## src/rtl/fft_sched_pkg.sv

```systemverilog
// Shared types and helpers for the FFT frame scheduler: np encodings, frame
// length lookup and the scheduler state enum.
package fft_sched_pkg;

  localparam logic [1:0] NP_64  = 2'b00;
  localparam logic [1:0] NP_128 = 2'b01;
  localparam logic [1:0] NP_256 = 2'b10;
  localparam logic [1:0] NP_512 = 2'b11;

  typedef enum logic [1:0] {
    S_IDLE  = 2'd0,
    S_DRAIN = 2'd1,
    S_ISSUE = 2'd2
  } state_e;

  function automatic logic [9:0] np_len(input logic [1:0] np);
    case (np)
      NP_64:   return 10'd64;
      NP_128:  return 10'd128;
      NP_256:  return 10'd256;
      default: return 10'd512;
    endcase
  endfunction

endpackage

```

## src/rtl/fft_tag_fifo.sv

```systemverilog
// Synchronous FIFO of {tag, np} records for frames in flight inside the core.
// DEPTH must be a power of two >= 2; push and pop in one cycle are both honoured.
module fft_tag_fifo #(
  parameter int DEPTH = 4,
  parameter int W     = 3
) (
  input  logic         clk,
  input  logic         rst_n,
  input  logic         push,
  input  logic [W-1:0] din,
  input  logic         pop,
  output logic [W-1:0] dout,
  output logic         full,
  output logic         empty
);
  localparam int AW = $clog2(DEPTH);

  logic [W-1:0] mem [DEPTH];
  logic [AW:0]  wr_ptr;
  logic [AW:0]  rd_ptr;

  // Extra pointer MSB distinguishes full from empty when the indices match.
  assign empty = (wr_ptr == rd_ptr);
  assign full  = (wr_ptr[AW] != rd_ptr[AW]) && (wr_ptr[AW-1:0] == rd_ptr[AW-1:0]);
  assign dout  = mem[rd_ptr[AW-1:0]];

  always_ff @(posedge clk) begin
    if (push && !full) mem[wr_ptr[AW-1:0]] <= din;
  end

  always_ff @(posedge clk or negedge rst_n) begin
    if (!rst_n) begin
      wr_ptr <= '0;
      rd_ptr <= '0;
    end else begin
      if (push && !full) wr_ptr <= wr_ptr + 1'b1;
      if (pop && !empty) rd_ptr <= rd_ptr + 1'b1;
    end
  end

endmodule

```

## src/rtl/fft_frame_sched.sv

```systemverilog
// Round-robin whole-frame scheduler sharing one fft_multimode core between two
// requesters; returns each result frame with sop/eop and its owner's tag.
module fft_frame_sched
  import fft_sched_pkg::*;
#(
  parameter int DW        = 16,
  parameter int TAG_DEPTH = 4
) (
  input  logic          clk,
  input  logic          rst_n,
  input  logic [1:0]    req,
  input  logic [3:0]    req_np,
  input  logic [1:0]    req_inv,
  output logic [1:0]    gnt,
  input  logic [1:0]    s_valid,
  output logic [1:0]    s_ready,
  input  logic [2*DW-1:0] s_re,
  input  logic [2*DW-1:0] s_im,
  output logic          fft_valid_in,
  output logic          fft_sop_in,
  output logic [DW-1:0] fft_x_re,
  output logic [DW-1:0] fft_x_im,
  output logic [1:0]    fft_np,
  output logic          fft_inv,
  input  logic          fft_valid_out,
  input  logic          fft_sop_out,
  input  logic [DW-1:0] fft_y_re,
  input  logic [DW-1:0] fft_y_im,
  output logic          m_valid,
  output logic          m_sop,
  output logic          m_eop,
  output logic          m_tag,
  output logic [DW-1:0] m_re,
  output logic [DW-1:0] m_im,
  output logic          busy,
  output logic          underflow_err,
  output logic          sop_err,
  output logic [1:0]    dbg_state
);
  state_e     state, state_nxt;
  logic       cur_g, rr_last;
  logic [8:0] cnt, out_cnt, out_idx;
  logic       win_g, sel_g, lat_g;
  logic [1:0] win_np, sel_np, lat_np;
  logic       win_inv, sel_inv, lat_inv;
  logic       start_issue, start_drain, issue_done, cnt_last;
  logic       fifo_push, fifo_pop, fifo_full, fifo_empty;
  logic [2:0] fifo_dout;
  logic       out_take, out_last;
  logic [DW-1:0] lane_re, lane_im;

  // rr_last is the last granted requester; the other one has priority.
  assign win_g   = rr_last ? ~req[0] : req[1];
  assign win_np  = win_g ? req_np[3:2] : req_np[1:0];
  assign win_inv = req_inv[win_g];
  assign sel_g   = (state == S_DRAIN) ? lat_g   : win_g;
  assign sel_np  = (state == S_DRAIN) ? lat_np  : win_np;
  assign sel_inv = (state == S_DRAIN) ? lat_inv : win_inv;

  assign cnt_last = ({1'b0, cnt} == np_len(fft_np) - 10'd1);
  assign lane_re  = cur_g ? s_re[2*DW-1:DW] : s_re[DW-1:0];
  assign lane_im  = cur_g ? s_im[2*DW-1:DW] : s_im[DW-1:0];

  assign gnt       = (state == S_ISSUE) ? (cur_g ? 2'b10 : 2'b01) : 2'b00;
  assign s_ready   = gnt;
  assign busy      = (state != S_IDLE) || !fifo_empty;
  assign dbg_state = state;

  // valid/ready: a sample moves from requester g to the core on every cycle
  // with s_ready[g]=1; if s_valid[g]=0 then a zero sample is sent instead.
  always_ff @(posedge clk or negedge rst_n) begin
    if (!rst_n) state <= S_IDLE;
    else        state <= state_nxt;
  end

  always_comb begin
    state_nxt   = state;
    start_issue = 1'b0;
    start_drain = 1'b0;
    issue_done  = 1'b0;
    case (state)
      S_IDLE: begin
        if ((|req) && !fifo_full) begin
          if (fifo_empty || (win_np == fft_np && win_inv == fft_inv)) begin
            state_nxt   = S_ISSUE;
            start_issue = 1'b1;
          end else begin
            state_nxt   = S_DRAIN;
            start_drain = 1'b1;
          end
        end
      end
      S_DRAIN: begin
        if (fifo_empty) begin
          state_nxt   = S_ISSUE;
          start_issue = 1'b1;
        end
      end
      S_ISSUE: begin
        if (cnt_last) begin
          state_nxt  = S_IDLE;
          issue_done = 1'b1;
        end
      end
      default: state_nxt = S_IDLE;
    endcase
  end

  always_ff @(posedge clk or negedge rst_n) begin
    if (!rst_n) begin
      cur_g <= 1'b0; rr_last <= 1'b1; cnt <= '0;
      lat_g <= 1'b0; lat_np <= '0; lat_inv <= 1'b0;
      fft_np <= '0; fft_inv <= 1'b0;
      fft_valid_in <= 1'b0; fft_sop_in <= 1'b0;
      fft_x_re <= '0; fft_x_im <= '0;
      underflow_err <= 1'b0;
    end else begin
      if (start_issue) begin
        cur_g   <= sel_g;
        fft_np  <= sel_np;
        fft_inv <= sel_inv;
        cnt     <= '0;
      end else if (state == S_ISSUE) begin
        cnt <= cnt + 1'b1;
      end
      if (start_drain) begin
        lat_g <= win_g; lat_np <= win_np; lat_inv <= win_inv;
      end
      if (issue_done) rr_last <= cur_g;
      fft_valid_in <= (state == S_ISSUE);
      fft_sop_in   <= (state == S_ISSUE) && (cnt == 9'd0);
      fft_x_re     <= ((state == S_ISSUE) && s_valid[cur_g]) ? lane_re : '0;
      fft_x_im     <= ((state == S_ISSUE) && s_valid[cur_g]) ? lane_im : '0;
      if ((state == S_ISSUE) && !s_valid[cur_g]) underflow_err <= 1'b1;
    end
  end

  assign fifo_push = (state == S_ISSUE) && (cnt == 9'd0);

  fft_tag_fifo #(.DEPTH(TAG_DEPTH), .W(3)) u_tag_fifo (
    .clk   (clk),
    .rst_n (rst_n),
    .push  (fifo_push),
    .din   ({cur_g, fft_np}),
    .pop   (fifo_pop),
    .dout  (fifo_dout),
    .full  (fifo_full),
    .empty (fifo_empty)
  );

  // Results are owned by the FIFO head; sop_out restarts the count.
  assign out_take = fft_valid_out && !fifo_empty;
  assign out_idx  = fft_sop_out ? 9'd0 : out_cnt;
  assign out_last = ({1'b0, out_idx} == np_len(fifo_dout[1:0]) - 10'd1);
  assign fifo_pop = out_take && out_last;

  always_ff @(posedge clk or negedge rst_n) begin
    if (!rst_n) begin
      m_valid <= 1'b0; m_sop <= 1'b0; m_eop <= 1'b0; m_tag <= 1'b0;
      m_re <= '0; m_im <= '0; out_cnt <= '0; sop_err <= 1'b0;
    end else begin
      m_valid <= out_take;
      m_sop   <= out_take && fft_sop_out;
      m_eop   <= fifo_pop;
      m_tag   <= out_take ? fifo_dout[2] : 1'b0;
      m_re    <= out_take ? fft_y_re : '0;
      m_im    <= out_take ? fft_y_im : '0;
      if (out_take) out_cnt <= out_last ? 9'd0 : out_idx + 1'b1;
      if (fft_valid_out && fft_sop_out && fifo_empty) sop_err <= 1'b1;
    end
  end

endmodule

```

## config.mk

```make
export PLATFORM = asap7
export DESIGN_NAME = fft_frame_sched
export DESIGN_NICKNAME = d
export VERILOG_FILES = /design/src/rtl/fft_sched_pkg.sv /design/src/rtl/fft_tag_fifo.sv /design/src/rtl/fft_frame_sched.sv
export SDC_FILE = /design/constraint.sdc
export NUM_CORES = 1
export LEC_CHECK = 0
export ABC_AREA = 1
export BUFFER_PORTS_ARGS = -buffer_cell BUFx4_ASAP7_75t_R
export CORE_MARGIN = 1
export CORE_UTILIZATION = 40
export CORNER = WC
export DETAILED_ROUTE_END_ITERATION = 8
export PLACE_DENSITY_LB_ADDON = 0.1
export SYNTH_ARGS = -nofsm -noshare
export SYNTH_HDL_FRONTEND = slang
export SYNTH_SLANG_ARGS = --single-unit
export TNS_END_PERCENT = 5
```

## constraint.sdc

```tcl
# times in ps, capacitances in fF
create_clock -name clk -period 1330 [get_ports clk]
set_input_delay 0 -clock clk [delete_from_list [all_inputs] [get_ports clk]]
set_output_delay 0 -clock clk [all_outputs]
set_load 1 [all_outputs]
```

### Yosys cells after proc, flatten, opt, wreduce, memory -nomap -nowiden

Memories as Yosys holds them, arrays and structs flattened.
Cells that the tools add are included.

| storage, ports and cells | value |
|---|---|
| register bits | 107 |
| bits in writable memories | 12 |
| input bits | 110 |
| output and inout port bits | 82 |
| word-level logic and storage cells | 116 |
| memories kept | 1 |

Memory list:

| name | words | bits a word | rd ports | clocked after Yosys merged registers in | write ports | RTL line | RTL |
|---|---|---|---|---|---|---|---|
| u_tag_fifo.mem | 4 | 3 | 1 | 0 | 1 | fft_tag_fifo.sv:18 | `logic [W-1:0] mem [DEPTH];` |

| operators by class | value |
|---|---|
| add/sub/neg operators | 6 |
| $lt $le $gt $ge | 2 |
| eq/ne operators | 16 |
| multiplexer cells | 40 |
| bitwise gates (word level) | 1 |
| reduce and logical (&&, ||, !) cells | 26 |

Operator list:

| cell | number |
|---|---|
| 16-bit two-way mux | 6 |
| 10-bit case mux with 3 select lines | 2 |
| 9-bit two-way mux | 4 |
| 9-bit by 10-bit equality test with 1-bit output | 2 |
| 10-bit by 1-bit subtractor with 10-bit output, second input constant | 2 |
| 9-bit by 1-bit adder with 9-bit output, second input constant | 2 |
| 1-bit two-way mux | 18 |
| 2-bit two-way mux | 8 |
| 1-bit logical AND | 13 |
| 9-bit zero test | 1 |
| 3-bit by 1-bit adder with 3-bit output, second input constant | 2 |
| 2-bit by 1-bit equality test with 1-bit output, second input constant | 3 |
| 2-bit equality test, second input constant | 3 |
| 2-bit zero test | 3 |
| 2-bit != test, second input constant | 3 |
| 2-bit case mux with 3 select lines | 1 |
| 2-bit equality test | 2 |
| 1-bit by 2-bit < comparator with 1-bit output, second input constant | 2 |
| 2-bit nonzero test | 2 |
| 3-bit equality test | 1 |
| 1-bit zero test | 3 |
| 3-bit AND reduction | 1 |
| 1-bit logical OR | 2 |
| 1-bit case mux with 2 select lines | 1 |
| other kinds (4) | 4 |

### Depth between registers and ports, before layout

| depth | value |
|---|---|
| depth in word-level cells | 11 |
| gate-level depth with buffers | 11 |
| mapped depth without buffers | 9 |

### Modules after synthesis

A second synthesis with hierarchy kept.

| unflattened totals | value |
|---|---|
| cell total of the unflattened synthesis | 678 |
| area, all modules | 94.333 um^2 |

By module, submodules not included:

| module | instances | cells an instance | area each (um^2) | seq. area each (um^2) |
|---|---|---|---|---|
| fft_frame_sched | 1 | 550 | 76.326 | 38.287 |
| fft_tag_fifo | 1 | 128 | 18.006 | 5.774 |

### Worst setup path after synthesis

OpenSTA, ideal clock, no wires.

| path | value |
|---|---|
| kind | register -> register |
| from | register rr_last |
| to | register cur_g |
| setup time | 36.3 ps |
| arrival | 451.8 ps |
| required time | 1,293.7 ps |
| setup slack | 841.9 ps |
| cell stages (with the launch flop) | 9 |
| buffers on the path | 1 |
| period minus slack after synthesis | 488.1 ps |
| cells stage by stage | DFFASRHQNx1 > NAND2x1 > AND3x2 > NOR2x2 > XOR2x1 > OAI21x1 > NAND2x2 > BUFx12f > OAI21x1 |

| on the way | value |
|---|---|
| word-level cells in the longest chain between the ends | 9 |
| elaborated cells between the ends (all ways) | 12 |
| those cells by class | eq/ne (2); mux (8); reduce/logical (2) |

RTL lines:

| item | RTL line | RTL |
|---|---|---|
| from (decl) | fft_frame_sched.sv:41 | `logic cur_g, rr_last;` |
| from (signal assigned) | fft_frame_sched.sv:129 | `if (issue_done) rr_last <= cur_g;` |
| 1-bit two-way mux * | fft_frame_sched.sv:53 | `assign win_g = rr_last ? ~req[0] : req[1];` |
| 1-bit two-way mux (not written as such) (2 in a row) | fft_frame_sched.sv:55 | `assign win_inv = req_inv[win_g];` |
| 1-bit equality test | fft_frame_sched.sv:84 | `if (fifo_empty \|\| (win_np == fft_np && win_inv == fft_inv)) begin` |
| 1-bit logical AND | fft_frame_sched.sv:84 |  |
| 1-bit logical OR | fft_frame_sched.sv:84 |  |
| 1-bit two-way mux | fft_frame_sched.sv:84 |  |
| 1-bit two-way mux | fft_frame_sched.sv:83 | `if ((\|req) && !fifo_full) begin` |
| 1-bit case mux with 2 select lines | fft_frame_sched.sv:81 | `case (state)` |
| to (signal assigned) | fft_frame_sched.sv:119 | `cur_g <= sel_g;` |
| to (decl) | fft_frame_sched.sv:41 |  |

Mark *: on every way between the ends. The rest lies on a longest branch, timed or not. The select of a mux whose other input is x is not followed.
A chain may end at the register's enable or synchronous reset.

### Worst setup path in the final report

| path | value |
|---|---|
| from | register u_tag_fifo.rd_ptr[1] |
| to | register cnt[0] |

| on the way | value |
|---|---|
| word-level cells in the longest chain between the ends | 7 |
| elaborated cells between the ends (all ways) | 12 |
| those cells by class | eq/ne (2); mux (5); reduce/logical (5) |

RTL lines:

| item | RTL line | RTL |
|---|---|---|
| from (decl) | fft_tag_fifo.sv:20 | `logic [AW:0] rd_ptr;` |
| from (signal assigned) | fft_tag_fifo.sv:37 | `if (pop && !empty) rd_ptr <= rd_ptr + 1'b1;` |
| 2-bit equality test | fft_tag_fifo.sv:24 | `assign full = (wr_ptr[AW] != rd_ptr[AW]) && (wr_ptr[AW-1:0] == rd_ptr[AW-1:0]);` |
| 1-bit logical AND | fft_tag_fifo.sv:24 |  |
| 1-bit zero test | fft_frame_sched.sv:83 |  |
| 1-bit logical AND | fft_frame_sched.sv:83 |  |
| 1-bit two-way mux | fft_frame_sched.sv:83 |  |
| 1-bit case mux with 2 select lines * | fft_frame_sched.sv:81 |  |
| 9-bit two-way mux / 2-bit nonzero test (equally long branches) | -- |  |
| to (signal assigned) | fft_frame_sched.sv:124 | `cnt <= cnt + 1'b1;` |
| to (decl) | fft_frame_sched.sv:42 | `logic [8:0] cnt, out_cnt, out_idx;` |

Mark *: on every way between the ends. The rest lies on a longest branch, timed or not.

==> impl_metrics.json <==
{
  "clockBufferDepth": 2,
  "tns_ps": 0,
  "critPathCaptureType": "register",
  "synth_xor_area_share_pct": 4.15,
  "synthSimpleGateAreaFrac_pct": 24.3,
  "grt_pass1_wl_mm": 3.51,
  "ir_worst_vdd_uv": 660,
  "cts_inserted_buffers": 17,
  "cts_root_buf": "BUFx4",
  "holdBufCountCts": 221,
  "track_usage_pct": 9.06,
  "totalWireLength_mm": 2.34,
  "area_growth_pct": 54.5,
  "rows": 56,
  "io_buffers": 191,
  "clk_latency_ps": 122,
  "drt_iter0_markers": 114,
  "critical_path.startpoint": "u_tag_fifo.rd_ptr[1]",
  "synth.distinct_cells": 37,
  "place_hpwl_mm": 1.53,
  "htreeDepth": 4,
  "finalCritPeriodShare_pct": 46.6,
  "grt_pass1_vias": 7085,
  "final_cell_mix": "BUFx2, BUFx4, INVx1",
  "p_leak_nw": 1730,
  "gp_congestion": 0.529,
  "worst_path_dominant_cell_family": "simple AND/OR/NAND/NOR gates",
  "async_flop_share_pct": 89.9,
  "grt_start_max_net_pins": 61,
  "ys_ff_latch": 119,
  "synth_comb_area_leader": "simple AND/OR/NAND/NOR gates",
  "grt-ovfl-total": 0,
  "critPathSlowestCell": "DFFASRHQNx1",
  "period_minus_slack_ps": 620,
  "drtPass1Iterations": 4,
  "fmax_ghz": 1.61,
  "netlist_instances": 676,
  "synthTopCellsByArea": "DFFASRHQNx1, AND3x1, AO21x1, INVx1, OAI21x1",
  "cp.arrival_ps": 709,
  "layout.nets": 1356,
  "postLayoutCellArea_um2": 144,
  "syn_area_per_cell_um2": 0.138,
  "synth_top_flop_cell": "DFFASRHQNx1",
  "critPathMaxFanout": 40,
  "tightest_slew_ps": 206,
  "synth_area_um2": 93.2,
  "hold_path_startpoint": "req_inv[1]",
  "ys_warn_count": 1,
  "initial_core_util_pct": 40.5,
  "holdWs_ps": 1.33,
  "finalHoldViolCount": 0,
  "clock_sink_count": 119,
  "layout_commonest_cell": "BUFx2",
  "clk_pin_slew_worst_paths_ps": 22,
  "core_um2": 230,
  "pin_count": 192,
  "clock_skew_ps": 8.64,
  "hold_path_class": "in2reg",
  "cp_cell_sequence": "XOR2x2 -> NOR2x2 -> AND2x4 -> INVx4 -> OAI21x1 -> NAND2x2 -> AND2x2",
  "dieArea_um2": 298,
  "wl_per_cell_um": 1.71,
  "fp.dieW_um": 17.3,
  "powerDensity_mw_per_mm2": 1330,
  "cp_slowest_stage_delay_ps": 161,
  "final_max_slew_viol_count": 0,
  "cts_tree": "done",
  "synth_compound_area_share_pct": 14.7,
  "status": "completed",
  "ys_seq_area_share_pct": 47.3,
  "cts_setup_buffers": 0,
  "cp.required_ps": 1419,
  "r2r_start": "u_tag_fifo.rd_ptr[1]",
  "setup_violations": 0,
  "via_per_inst": 5.74,
  "yosysTopAreaCellShare_pct": 43.5,
  "antennaDiodeCount": 0,
  "dp_slack_ps": 712,
  "finalPower_mw": 0.191,
  "path_buf_inv": 1,
  "critical_path_class": "reg2reg",
  "synth-adder-area-share_pct": 0,
  "rsz0062_at_grt": "no",
  "layout-drive-gt1-share_pct": 49.3,
  "worst_slack_ps": 710,
  "final_antenna_net_count": 0,
  "critPathLaunchType": "register",
  "placed_cell_area_um2": 118,
  "cap_violations": 0,
  "die_h_um": 17.3,
  "yosysTopAreaCell": "DFFASRHQNx1",
  "route.detailed.drc": 0,
  "slew_headroom_pct": 35.7,
  "vias": 7864
}
-- power by group --
group / switching (mW) / leakage, nW / total (mW) / internal [mW]
sequential: 0.00111 / 269 / 0.0632 / 0.0618
combinational: 0.0138 / 1360 / 0.0383 / 0.0231
clock: 0.0378 / 99.5 / 0.0900 / 0.0521
total: 0.0527 / 1730 / 0.191 / 0.137
-- registers in the layout, summed over array words and instances (netlist names), 3 cells and up --
name               flops
u_tag_fifo.rd_ptr      3
fft_x_im              16
u_tag_fifo.mem        12
m_im                  16
fft_x_re              16
cnt                    9
m_re                  16
out_cnt                9
u_tag_fifo.wr_ptr      3
-- metrics by stage --
stage	cells	utilization [%]
4_1_cts	1307	60.5
6_report	1371	62.5
3_3_place_gp	1054	51.2
5_1_grt	1371	62.5
3_5_place_dp	1054	51.2
2_1_floorplan	782	-
-- cell type report --
cell class / count / area [um2]
fillers: 1242 / 86.3
tie cells: 107 / 4.68
well taps: 112 / 3.27
inverters: 126 / 5.74
multi-input cells: 395 / 40.3
clock inverters: 12 / 1.31
clock buffers: 20 / 3.95
repair buffers: 480 / 40.7
flip-flops and latches: 119 / 44.1
-- layer usage --
layer  routed length, um  up-vias  GRT usage (%)
M5                   114        4           3.19
M1                     -     3151              -
M4                   218      118           2.90
M7                     0        -              0
M6                     0        0              0
M2                   886     4154           21.8
M3                  1120      437           16.9
-- cells in the mapped netlist, drive strengths merged, types with 6 or more instances --
master	count
INV	126
BUF	35
NOR2	42
AND2	51
NAND3	6
AO21	58
DFFASRHQN	107
AND3	70
NAND2	45
DFFHQN	12
OAI21	41
OA21	10
XOR2	21
OR3	17
AOI21	18
-- final timing paths --
path                                      end  slack [ps]  cells past startpoint
worst max-delay path                   cnt[0]         710                      7
worst min-delay path                  lat_inv           1                      7
worst max register to register         cnt[0]         710                      7
worst min register to register  underflow_err          81                      1
max in group asynchronous             rr_last        1203                      7
min in group asynchronous         fft_x_im[0]          22                      7
-- cells by family (layout without fill, tap and decap cells) --
family                    count (synthesis)  count (layout)
DFF                                     119             119
AOI/OAI and AO/OA                       132             132
buffers and inverters                   161             638
other                                     1             107
and+or+nand+nor                         239             239
xor gates and xnor gates                 24              24
-- worst min-delay path, stage by stage --
cell and delay (ps):
BUFx4 35, INVx1 14, AOI21x1 16, NOR2x1 16, BUFx2 27, OAI21x1 12, BUFx2 27
Note: power is estimated with default switching activity, not from simulation.
